File: src/rtl/seg_pkg.sv
// Shared constants for the seven-segment display blocks: digit count, blanking
// patterns and the active-low hex decode table (bit0=a ... bit6=g).
package seg_pkg;

  localparam int NUM_DIGITS = 8;

  localparam logic [6:0] SEG_OFF   = 7'h7F;
  localparam logic [7:0] ANODE_OFF = 8'hFF;

  localparam logic [6:0] SEG_TABLE [16] = '{
    7'h40, 7'h79, 7'h24, 7'h30, 7'h19, 7'h12, 7'h02, 7'h78,
    7'h00, 7'h10, 7'h08, 7'h03, 7'h46, 7'h21, 7'h06, 7'h0E
  };

endpackage

File: src/rtl/hex_to_seg7.sv
// Combinational hex nibble to active-low seven-segment pattern.
module hex_to_seg7
  import seg_pkg::*;
(
  input  logic [3:0] i_nibble,
  output logic [6:0] o_seg
);

  assign o_seg = SEG_TABLE[i_nibble];

endmodule

File: src/rtl/seg_scan_controller.sv
// 8-digit multiplexed seven-segment scanner with a valid/ready load port whose
// value is committed only at frame boundaries, plus guard time and blanking.
module seg_scan_controller
  import seg_pkg::*;
#(
  parameter int REFRESH_DIV = 100000,
  parameter int GUARD       = 16,
  parameter int CNT_W       = $clog2(REFRESH_DIV)
) (
  input  logic        clock,
  input  logic        reset,
  input  logic [31:0] value_in,
  input  logic        load_valid,
  output logic        load_ready,
  input  logic        blank_lz,
  input  logic [7:0]  digit_enable,
  output logic [6:0]  cathode,
  output logic [7:0]  anode,
  output logic        frame_done
);

  logic [CNT_W-1:0]      r_presc;
  logic [2:0]            r_idx;
  logic [31:0]           r_shadow;
  logic [31:0]           r_pending;
  logic                  r_pending_full;
  logic                  r_load_ready;
  logic                  r_commit_p1;
  logic [7:0]            r_anode_p1;
  logic [6:0]            r_cathode_p1;

  logic                  w_tick;
  logic                  w_boundary;
  logic                  w_transfer;
  logic                  w_commit;
  logic [NUM_DIGITS-1:0] w_nz_from;
  logic                  w_blank;
  logic                  w_dark;
  logic [3:0]            w_nibble;
  logic [6:0]            w_seg;

  assign w_tick     = (r_presc == CNT_W'(REFRESH_DIV - 1));
  assign w_boundary = w_tick & (r_idx == 3'd7);
  assign w_transfer = load_valid & r_load_ready;
  assign w_commit   = w_boundary & r_pending_full;

  // w_nz_from[i]: some nibble from i up to the top digit is non-zero.
  always_comb begin
    w_nz_from = '0;
    for (int i = 0; i < NUM_DIGITS; i++) begin
      w_nz_from[i] = |(r_shadow >> (4 * i));
    end
  end

  assign w_blank  = ~digit_enable[r_idx]
                  | (blank_lz & (r_idx != 3'd0) & ~w_nz_from[r_idx]);
  assign w_dark   = (r_presc < CNT_W'(GUARD)) | w_blank;
  assign w_nibble = r_shadow[{r_idx, 2'b00} +: 4];

  hex_to_seg7 u_hex_to_seg7 (
    .i_nibble (w_nibble),
    .o_seg    (w_seg)
  );

  always_ff @(posedge clock) begin
    if (reset) begin
      r_presc        <= '0;
      r_idx          <= '0;
      r_shadow       <= '0;
      r_pending      <= '0;
      r_pending_full <= 1'b0;
      r_load_ready   <= 1'b1;
      r_commit_p1    <= 1'b0;
      r_anode_p1     <= ANODE_OFF;
      r_cathode_p1   <= SEG_OFF;
    end else begin
      r_presc     <= w_tick ? '0 : r_presc + CNT_W'(1);
      r_commit_p1 <= w_commit;
      if (w_tick) r_idx <= r_idx + 3'd1;

      if (w_commit) begin
        r_shadow       <= r_pending;
        r_pending_full <= 1'b0;
      end

      // Ready can only be high with pending empty, so transfer and commit never coincide.
      if (w_transfer) begin
        r_pending      <= value_in;
        r_pending_full <= 1'b1;
        r_load_ready   <= 1'b0;
      end else if (r_commit_p1) begin
        r_load_ready   <= 1'b1;
      end

      // Stage p1: registered pin drive.
      r_anode_p1   <= w_dark ? ANODE_OFF : ~(8'b1 << r_idx);
      r_cathode_p1 <= w_dark ? SEG_OFF : w_seg;
    end
  end

  assign load_ready = r_load_ready;
  assign anode      = r_anode_p1;
  assign cathode    = r_cathode_p1;
  assign frame_done = w_boundary;

endmodule
File: config.mk
export PLATFORM = asap7
export DESIGN_NAME = seg_scan_controller
export DESIGN_NICKNAME = d
export VERILOG_FILES = /design/src/rtl/seg_pkg.sv /design/src/rtl/hex_to_seg7.sv /design/src/rtl/seg_scan_controller.sv
export SDC_FILE = /design/constraint.sdc
export NUM_CORES = 1
export LEC_CHECK = 0
export BUFFER_PORTS_ARGS = -buffer_cell BUFx3_ASAP7_75t_R
export CORE_AREA = 2 2 17.4 17.6
export CORNER = BC
export DETAILED_ROUTE_END_ITERATION = 8
export DIE_AREA = 0 0 19.4 19.6
export SLEW_MARGIN = 20
export SYNTH_ARGS = -nofsm -noshare
export SYNTH_HDL_FRONTEND = slang
export SYNTH_HIERARCHICAL = 1
export SYNTH_MINIMUM_KEEP_SIZE = 0
export SYNTH_SLANG_ARGS = --single-unit
File: constraint.sdc
# times in ps, capacitances in fF
create_clock -name clock -period 469 [get_ports clock]
set_clock_uncertainty 15 [all_clocks]
set_input_delay 46.9 -clock clock [delete_from_list [all_inputs] [get_ports clock]]
set_output_delay 46.9 -clock clock [all_outputs]
set_load 2 [all_outputs]
-- After elaboration in Yosys (flattened, before gate mapping)
Memory sizes are Yosys's and may differ from the RTL's. A register that Yosys moved wholly into a read port is not among the register bits.
Index checks and enable logic that the tools add are counted.
- input port bits: 44
- memories: 1
- word-level logic and storage cells: 49
- register bits: 95
- output and inout bits: 17
- ROM bits: 112
- memory list (memory ; words ; bits a word ; rd ports ; clocked after Yosys merged registers in ; write ports ; RTL line ; RTL):
    (no name shown) ; 16 ; 7 ; 1 ; 1 ; 0 ; hex_to_seg7.sv:9 ; assign o_seg = SEG_TABLE[i_nibble];
- reduce and logical (&&, ||, !) cells: 13
- shift operators: 2
- equality and inequality tests: 2
- magnitude comparators: 2
- add/subtract/negate cells: 2
- bitwise gates (word level): 11
- muxes and demuxes: 8
- operators by type and width (cell ; number):
    $reduce_or A32 Y1 ; 1
    $shiftx A32 B6 Y4 ; 1
    $reduce_or A28 Y1 ; 1
    $reduce_or A24 Y1 ; 1
    $reduce_or A20 Y1 ; 1
    $add A17 B1 Y17 const B ; 1
    $eq A17 B17 Y1 const B ; 1
    $lt A17 B5 Y1 const B ; 1
    $reduce_or A16 Y1 ; 1
    $reduce_or A12 Y1 ; 1
    $not A8 Y8 ; 1
    $reduce_or A8 Y1 ; 1
    $shl A1 B3 Y8 const A ; 1
    $bmux W1 S3 ; 2
    $mux W1 ; 6
    $and A1 B1 Y1 ; 5
    $not A4 Y5 ; 1
    $lt A3 B4 Y1 const B ; 1
    $reduce_bool A2 Y1 ; 2
    $reduce_or A2 Y1 ; 2
    $reduce_or A4 Y1 ; 1
    $add A3 B1 Y3 const B ; 1
    $eq A3 B3 Y1 const B ; 1
    $reduce_bool A3 Y1 ; 1
    2 further kinds ; 4

-- Longest topological paths before layout
Gate-level depths: netlist (run 1).
- depth after elaboration: 8
- mapped depth: 14

-- By module
The synthesis (run 1) kept the hierarchy.
- modules (own cells, without submodules) (module ; cells an instance ; area an instance (sq um) ; instances):
    seg_scan_controller ; 504 ; 66.485 ; 1
    hex_to_seg7 ; 32 ; 3.164 ; 1

-- Worst setup path after synthesis (run 1)
OpenSTA, ideal clock, no wires.
- path kind: flip-flop to flip-flop
- start: register r_idx[1]
- end: register r_cathode_p1[0] (netlist: cathode[0])
- slack: 170.6 ps
- cell stages (with the launch flop): 15
- buffers on the path: 3
- period minus slack after synthesis: 298.4 ps
- data arrival time: 273.2 ps
- cells stage by stage: DFFHQNx1 > BUFx2 > BUFx2 > AND2x2 > AO21x1 > OA222x2 > OAI21x1 > BUFx6f > INVx6 > AND2x4 > AO32x1 > AO21x2 > INVx1 > AND3x1 > NAND2x1
- elaborated cells between the ends (all ways): 14
- those cells by class: shift: 1; mux: 4; bitwise: 7; reduce/logical: 2
- RTL lines (what ; RTL line ; RTL):
    start: declaration ; seg_scan_controller.sv:23 ; logic [2:0] r_idx;
    start signal: assignment ; seg_scan_controller.sv:79 ; if (w_tick) r_idx <= r_idx + 3'd1;
    $shiftx A32 B6 Y4 ; seg_scan_controller.sv:58 ; assign w_nibble = r_shadow[{r_idx, 2'b00} +: 4];
    via w_nibble[2] ; seg_scan_controller.sv:39 ; logic [3:0] w_nibble;
    $not A4 Y5 (implied by the code) ; hex_to_seg7.sv:9 ;
    end: declaration ; seg_scan_controller.sv:30 ; logic [6:0] r_cathode_p1;
The timed path passes the listed nets, and every way through them passes these cells. The select of a mux whose other input is x is not followed.
A chain may end at the register's enable or synchronous reset.

-- Worst setup path in the final report (run 1)
- start: register r_idx[0]
- end: register r_cathode_p1[0] (netlist: cathode[0])
Same word-level chain as after synthesis.

==> results.yml, run 1 <==
clock_tree:
  cts_buffers: 9
  cts_buffer_depth: 2
  htreeDepth: 3
  clk_pin_slew_ps: 23
  post_cts_resized: 0
  cts_sinks: 102
  cts_root_buf: "BUFx4"
  clock_latency_ps: 51
  cts_tree: "done"
timing:
  drv_slew: 0
  setup_slack_ps: 122
  finalSetupViolCount: 0
  tns_ps: 0
  rsz0062_at_grt: "no"
  period_share_pct: 73.9
  max_freq_ghz: 2.88
  hold_violations: 0
  worst_pin_slew_ps: 220
  slew-limit-headroom_pct: 31.1
  period_needed_ps: 347
routing:
  first_iter_violations: 111
  wl_m2_um: 662
  vias: 4784
  wl_m4_um: 83
  wl_m3_um: 575
  wirelength_mm: 1.36
  drt_pass1_iterations: 4
  avgViaCountPerCell: 6.56
  ant_nets: 0
  drc_errors: 0
  wl_per_cell_um: 1.87
  highest_layer: "M5"
yosys:
  synthArstFlopShare_pct: 0
  yosys_warnings: 33
  synth_seq_cells: 102
  synthCells: 536
  synthDistinctLibCells: 35
  synth_ff_type: "DFFHQNx1"
  avgSynthCellArea_um2: 0.130
  syn_nets: 580
  ys_seq_area_share_pct: 42.7
  synth_area_um2: 69.6
setup_path:
  critPathTopFamily: "compound AO/OA/AOI/OAI gates"
  r2r_start: "r_idx[0]"
  slowest_stage: "DFFHQNx1"
  rr_worst_depth: 10
  endpoint_kind: "flop"
  critPathArrivalTime_ps: 378
  path_cells: "INVx1, NAND2x1, OA222x2, OAI21x1, AND2x2, AO32x1, AO21x2, INVx1, AND3x1, NAND2x1"
  r2r_end: "cathode[0]"
  path_buf_inv: 2
  path_max_fanout: 15
  regToRegSetupSlack_ps: 122
  slowest_delay_ps: 77
  startpoint_type: "flop"
  critPathKind: "flop to flop"
  critPathRequiredTime_ps: 501
min_path:
  hold_class: "primary input to flop"
  hold_start: "reset"
  hold_depth: 3
  min_to: "r_pending_full"
place:
  dpl_worst_slack_ps: 121
  globalplace.congestion: 0.560
  post-dp-hpwl_mm: 1.02
  placed_cell_area_um2: 75.6
  portBuffers: 60
floorplan:
  core_area_um2: 236
  die_y_um: 19.6
  fp.dieW_um: 19.4
  start_util_pct: 29.5
  rows: 57
  ios: 61
  dieArea_um2: 380
final_layout:
  nets: 654
  final_area_um2: 80.3
  area_growth_pct: 15.3
  final_util_pct: 34.0
  drive_above_1_share_pct: 37.4
  num_antenna_cells: 0
global_route:
  track_usage_pct: 4.33
  grt_pass1_wl_mm: 2.20
  grt-ovfl-total: 0
  grt_max_degree: 61
  grt_pass1_vias: 4463
power_and_ir_drop:
  power_density_nw_per_um2: 7910
  p_total_w: 0.000635
  power.leakage_nw: 53.1
  irDropWorstVdd_v: 0.00206
outcome:
  status: "completed"
job:
  cap_violations: 0
==> power breakdown <==
group	total, W	leakage [nW]	internal [W]	switching [W]
logic	0.0000593	35.1	0.0000348	0.0000245
registers	0.000345	16.0	0.000338	0.00000750
clock network	0.000231	1.94	0.000117	0.000114
==> cells by family after synthesis <==
group | share of synthesized area (%)
AOI/OAI and AO/OA | 21.1
and+or+nand+nor | 25.7
DFF | 42.7
adders and majority gates | 0.188
buffers and inverters | 8.69
xor gates and xnor gates | 1.61
==> worst max-delay path by stage <==
| stage | slack, ps | to | cells past startpoint | start |
|---|---|---|---|---|
| 6_report | 122 | cathode[0] | 10 | r_idx[0] |
| 3_5_place_dp | 121 | cathode[4] | 10 | r_idx[0] |
| 2_1_floorplan | 171 | cathode[0] | 14 | r_idx[1] |
| 4_1_cts | 125 | cathode[4] | 10 | r_idx[0] |
| 3_3_place_gp | 127 | cathode[4] | 10 | r_idx[0] |
| 5_1_grt | 113 | cathode[0] | 10 | r_idx[0] |
==> repair_timing <==
item / CTS / global route
setup buffers: 0 / 0
hold buffers: 33 / 0
endpoints found under the hold margin: 36 / 0
==> Yosys cell counts, types with 2 or more instances <==
cell type / instances / area share (%)
OR4x1: 8 / 1.2
OR5x1: 3 / 0.50
OR3x1: 15 / 1.9
NOR2x1: 9 / 1.1
NOR3x1: 2 / 0.46
AO21x1: 25 / 3.1
BUFx6f: 2 / 0.42
OA21x2: 4 / 0.59
XNOR2x2: 2 / 0.46
AND3x1: 28 / 3.5
AO22x1: 2 / 0.38
OR2x2: 5 / 0.63
BUFx12f: 2 / 0.75
XOR2x2: 5 / 1.2
AND4x1: 13 / 1.9
NAND2x1: 89 / 11
OAI21x1: 11 / 1.8
DFFHQNx1: 102 / 43
OA222x2: 3 / 0.75
NAND3x1: 2 / 0.46
AOI21x1: 3 / 0.50
AND2x2: 21 / 2.6
OAI22x1: 4 / 0.84
INVx1: 66 / 4.1
OA211x2: 72 / 12
BUFx2: 25 / 2.6
AO221x1: 2 / 0.42
BUFx3: 4 / 0.50
==> routing by layer <==
layer  global-route usage, %  up-vias
M7                         0        -
M4                      1.41       33
M5                      1.32        0
M6                         0        0
M3                      7.47      211
M1                         -     1981
M2                      11.0     2559
==> flip-flops by register name, summed over array words and instances (netlist names) <==
signal,count
r_shadow,32
r_presc,17
load_ready,1
anode,8
r_idx,3
r_commit_p1,1
r_pending,32
r_pending_full,1
cathode,7
==> worst register-to-register path, stage by stage, from the launching register on <==
cell and delay, ps:
DFFHQNx1 77, INVx1 53, NAND2x1 40, OA222x2 35, OAI21x1 24, AND2x2 27, AO32x1 23, AO21x2 18
INVx1 5, AND3x1 18, NAND2x1 6
==> through the flow <==
step           hold slack, ps  std cells
6_report                 2.66        729
3_5_place_dp             29.2        680
2_1_floorplan            28.1        536
5_1_grt                  1.09        729
3_3_place_gp             29.6        680
4_1_cts                 0.972        729
==> cells in the final DEF (no fill, tap or decap), types with 15 or more instances in the layout <==
cell,instances
DFFHQNx1,102
NAND2x1,88
OA211x2,72
INVx1,66
BUFx3,62
BUFx2,35
AND3x1,28
AO21x1,25
AND2x2,21
OR3x1,15
==> layout make-up <==
cell class | count | area (µm²)
Timing Repair Buffer | 96 | 7.98
Inverter | 68 | 3.06
Clock inverter | 2 | 0.204
Fill cell | 1118 | 156
Multi-Input combinational cell | 333 | 33.9
Tap cell | 114 | 3.32
Clock buffer | 14 | 2.06
Sequential cell | 102 | 29.7
No activity file was read; power rests on OpenSTA's default activity.
==> inputs of run 2 (changes only) <==
==> constraint.sdc (replaced) <==
# times in ps, capacitances in fF
create_clock -name clock -period 340 [get_ports clock]
set_clock_uncertainty 15 [all_clocks]
set_input_delay 34 -clock clock [delete_from_list [all_inputs] [get_ports clock]]
set_output_delay 34 -clock clock [all_outputs]
set_load 2 [all_outputs]
==> run 2 against run 1 <==
  * Sequential share of layout area down 1.4 points
  * Routed wire length up 0.66%
  * Power up 34%
  * Sequential power up 38%
  * Global-route usage about the same
  * Critical endpoint is now cathode[4]
==> results.yml, run 2 (synthesis gave the netlist of run 1 again) <==
timing:
  period_share_pct: 89.8
  period_needed_ps: 305
  slew-limit-headroom_pct: 66.4
  setup_slack_ps: 34.5
  finalSetupViolCount: 0
  worst_pin_slew_ps: 107
  max_freq_ghz: 3.27
  drv_slew: 0
  hold_violations: 0
  tns_ps: 0
  rsz0062_at_grt: "no"
routing:
  drc_errors: 0
  vias: 4937
  ant_nets: 0
  drt_pass1_iterations: 4
  wirelength_mm: 1.37
  first_iter_violations: 135
  avgViaCountPerCell: 6.41
  wl_per_cell_um: 1.78
job:
  cap_violations: 0
place:
  dpl_worst_slack_ps: 34.1
  dp_cells: 688
  portBuffers: 60
  globalplace.congestion: 0.549
  post-dp-hpwl_mm: 1.04
final_layout:
  fin_cells: 770
  final_cell_mix: "DFFHQNx1, NAND2x1, OA211x2"
  reg_top3: "r_pending x32, r_shadow x32, r_presc x17"
  area_growth_pct: 19.9
  final_util_pct: 35.4
  num_antenna_cells: 0
  nets: 695
  drive_above_1_share_pct: 41.3
  final_common_cell: "DFFHQNx1"
floorplan:
  rows: 57
  fp.dieW_um: 19.4
  start_util_pct: 29.5
  dieArea_um2: 380
  core_area_um2: 236
  die_y_um: 19.6
  ios: 61
power_and_ir_drop:
  power_density_nw_per_um2: 10200
  power.leakage_nw: 55.6
  p_total_w: 0.000852
  irDropWorstVdd_v: 0.00300
global_route:
  grt_pass1_wl_mm: 2.21
  track_usage_pct: 4.36
  grt_pass1_vias: 4605
  grt-ovfl-total: 0
  grt_max_degree: 58
setup_path:
  slowest_stage: "DFFHQNx1"
  slowest_delay_ps: 56
  regToRegSetupSlack_ps: 35
  startpoint_type: "flop"
  path_max_fanout: 12
  path_buf_inv: 2
  r2r_start: "r_idx[0]"
  r2r_end: "cathode[4]"
  path_cells: "INVx1, NAND2x1, OA222x2, OAI21x1, AND2x2, AO21x1, AO22x1, INVx1, AND3x1, NAND2x1"
  critPathKind: "flop to flop"
  rr_worst_depth: 10
  critPathArrivalTime_ps: 340
  endpoint_kind: "flop"
  critPathRequiredTime_ps: 374
  critPathTopFamily: "compound AO/OA/AOI/OAI gates"
outcome:
  status: "completed"
clock_tree:
  cts_buffers: 9
  cts_setup_buffers: 0
  htreeDepth: 3
  cts_buffer_depth: 2
  clk_pin_slew_ps: 23
  cts_tree: "done"
  cts_root_buf: "BUFx4"
  clock_latency_ps: 51
  cts_sinks: 102
min_path:
  hold_start: "load_valid"
  hold_depth: 3
  min_to: "r_pending_full"
  hold_class: "primary input to flop"
==> run 2: where the power goes <==
| group | switching (W) | internal (W) |
|---|---|---|
| registers | 0.0000105 | 0.000466 |
| logic | 0.0000358 | 0.0000527 |
| clock network | 0.000161 | 0.000126 |
==> run 2: worst register-to-register path, delay by kind of cell, from the launching register on <==
kind                   cells  stage delay (ps)
DFF                        1               56
buffers and inverters      2               45
AOI/OAI and AO/OA          4               94
and+or+nand+nor            4               95
==> run 2: worst max-delay path by stage <==
stage          depth (start not counted)  startpoint         end
6_report                              10    r_idx[0]  cathode[4]
4_1_cts                               10    r_idx[0]  cathode[4]
2_1_floorplan                         14    r_idx[1]  cathode[0]
5_1_grt                               11    r_idx[0]  cathode[3]
3_3_place_gp                          10    r_idx[0]  cathode[4]
3_5_place_dp                          10    r_idx[0]  cathode[4]
==> run 2: area by class of cell <==
type	instances	area (µm²)
clock buffers	12	1.59
clock inverters	4	0.612
multi-input cells	333	33.9
repair buffers	137	11.3
flip-flops and latches	102	29.7
well taps	114	3.32
fillers	1100	153
inverters	68	3.06
==> run 2: timing repair <==
action,CTS,global route
hold buffers,66,0
setup endpoints to repair,0,0
hold endpoints to repair,36,0
resized for setup,0,0
==> run 2: metrics by stage <==
stage	area [µm²]	hold slack, ps
global placement	76.5	29.3
floorplan	69.6	28.1
CTS	83.5	1.51
global route	83.5	2.61
detailed placement	76.5	29.1
finish	83.5	2.02
==> run 2: layer usage <==
metal	part of all wire (%)	vias up	wire, µm	track usage, %
M1	-	2063	-	-
M2	47	2629	638	10.6
M3	44	215	603	7.92
M4	6.6	30	90	1.60
M5	2.7	0	37	1.17
M6	0	0	0	0
M7	0	-	0	0
==> inputs of run 3 (changes only) <==
--- a/config.mk
+++ b/config.mk
@@ -10,6 +10,8 @@
 export CORNER = BC
 export DETAILED_ROUTE_END_ITERATION = 8
 export DIE_AREA = 0 0 19.4 19.6
+export GPL_ROUTABILITY_DRIVEN = 0
+export PLACE_DENSITY = 0.59
 export SLEW_MARGIN = 20
 export SYNTH_ARGS = -nofsm -noshare
 export SYNTH_HDL_FRONTEND = slang
==> run 3 against run 2 <==
  * Sequential power barely moved
  * Global-route usage is essentially flat
  * Fmax up 0.73%
  * Setup slack gained 2.2 ps
  * Final area hardly changed
  * Critical path type unchanged
  * Register-to-register slack better by 2 ps
  * Critical endpoint is now cathode[0]
==> results.yml, run 3 (synthesis gave the netlist of run 1 again) <==
min_path:
  min_to: "load_ready"
  hold_start: "load_valid"
  hold_class: "primary input to flop"
  hold_depth: 3
global_route:
  grt-ovfl-total: 0
  grt_pass1_wl_mm: 2.22
  grt_pass1_vias: 4542
  gr-usage-m2_pct: 10.8
  use_m3_pct: 7.63
  grt_max_degree: 65
  use_m4_pct: 1.76
  top_usage_layer: "M2"
  track_usage_pct: 4.36
floorplan:
  start_util_pct: 29.5
  die_y_um: 19.6
  fp.dieW_um: 19.4
  dieArea_um2: 380
  ios: 61
  rows: 57
  core_area_um2: 236
clock_tree:
  post_cts_resized: 0
  cts_tree: "done"
  clk_pin_slew_ps: 23
  cts_buffer_depth: 2
  htreeDepth: 3
  cts_sinks: 102
  cts_root_buf: "BUFx4"
  hold_buffers: 67
  cts_buffers: 9
  clock_latency_ps: 51
  cts_setup_buffers: 0
timing:
  period_needed_ps: 303
  drv_slew: 0
  rsz0062_at_grt: "no"
  whs_ps: 1.94
  max_freq_ghz: 3.30
  tns_ps: 0
  period_share_pct: 89.2
  worst_pin_slew_ps: 132
  finalSetupViolCount: 0
  slew-limit-headroom_pct: 58.8
  hold_violations: 0
outcome:
  status: "completed"
setup_path:
  path_max_fanout: 11
  critPathRequiredTime_ps: 373
  r2r_end: "cathode[0]"
  startpoint_type: "flop"
  critPathKind: "flop to flop"
  r2r_start: "r_idx[1]"
  regToRegSetupSlack_ps: 37
  rr_worst_depth: 12
  endpoint_kind: "flop"
  critPathArrivalTime_ps: 336
final_layout:
  reg_top3: "r_pending x32, r_shadow x32, r_presc x17"
  drive_above_1_share_pct: 41.2
  area_growth_pct: 19.9
  final_common_cell: "DFFHQNx1"
  final_util_pct: 35.4
  num_antenna_cells: 0
  final_cell_mix: "DFFHQNx1, NAND2x1, OA211x2"
  nets: 694
  fin_cells: 769
  fillCellCount: 1159
routing:
  drt_pass1_iterations: 3
  drc_errors: 0
  ant_nets: 0
  wl_per_cell_um: 1.79
  vias: 4974
  wirelength_mm: 1.38
  avgViaCountPerCell: 6.47
  first_iter_violations: 153
place:
  dp_cells: 686
  post-dp-hpwl_mm: 1.02
  portBuffers: 60
power_and_ir_drop:
  power_density_nw_per_um2: 10600
  power.leakage_nw: 55.4
  irDropWorstVdd_v: 0.00236
  p_total_w: 0.000883
job:
  cap_violations: 0
-- run 3: stage by stage --
stage	area, µm²	setup WS (ps)
2_1_floorplan	69.6	41.6
3_3_place_gp	76.2	43.7
3_5_place_dp	76.2	34.8
4_1_cts	83.5	39.7
5_1_grt	83.5	22.6
6_report	83.5	36.8
-- run 3: metal layers --
metal  vias up  share of wire (%)  wire length [µm]
M1        2061                  -                 -
M2        2662                 46               631
M3         213                 44               602
M4          38                7.5               103
M5           0                2.9                40
M6           0                  0                 0
M7           -                  0                 0
-- run 3: worst max-delay path by stage --
stage	start	to	slack (ps)
after floorplan	r_idx[1]	cathode[0]	42
after global placement	r_idx[1]	cathode[0]	44
after detailed placement	r_idx[1]	cathode[0]	35
after CTS	r_idx[1]	cathode[0]	40
after global routing	r_idx[1]	cathode[0]	23
final	r_idx[1]	cathode[0]	37
-- run 3: report_power, final --
part	internal (W)	switching, W
sequential	0.000466	0.0000105
clock	0.000160	0.000158
combinational	0.0000533	0.0000354
total	0.000679	0.000204
-- run 3: final cells by class --
cell class / instances / area [µm²] / area share, %
Inverter: 68 / 3.06 / 3.67
Clock buffer: 14 / 2.06 / 2.46
Multi-Input combinational cell: 333 / 33.9 / 40.6
Tap cell: 114 / 3.32 / 3.98
Clock inverter: 2 / 0.394 / 0.471
Sequential cell: 102 / 29.7 / 35.6
Timing Repair Buffer: 136 / 11.0 / 13.2
-- run 3: worst max-delay path, cell delays in order, from the launching register on --
cell	delay (ps)
DFFHQNx1	45
INVx1	32
NAND2x1	25
OA222x2	30
AND2x2	15
AOI21x1	27
INVx1	18
AND2x2	21
AO32x1	23
AO21x2	18
INVx1	5
AND3x1	18
NAND2x1	6
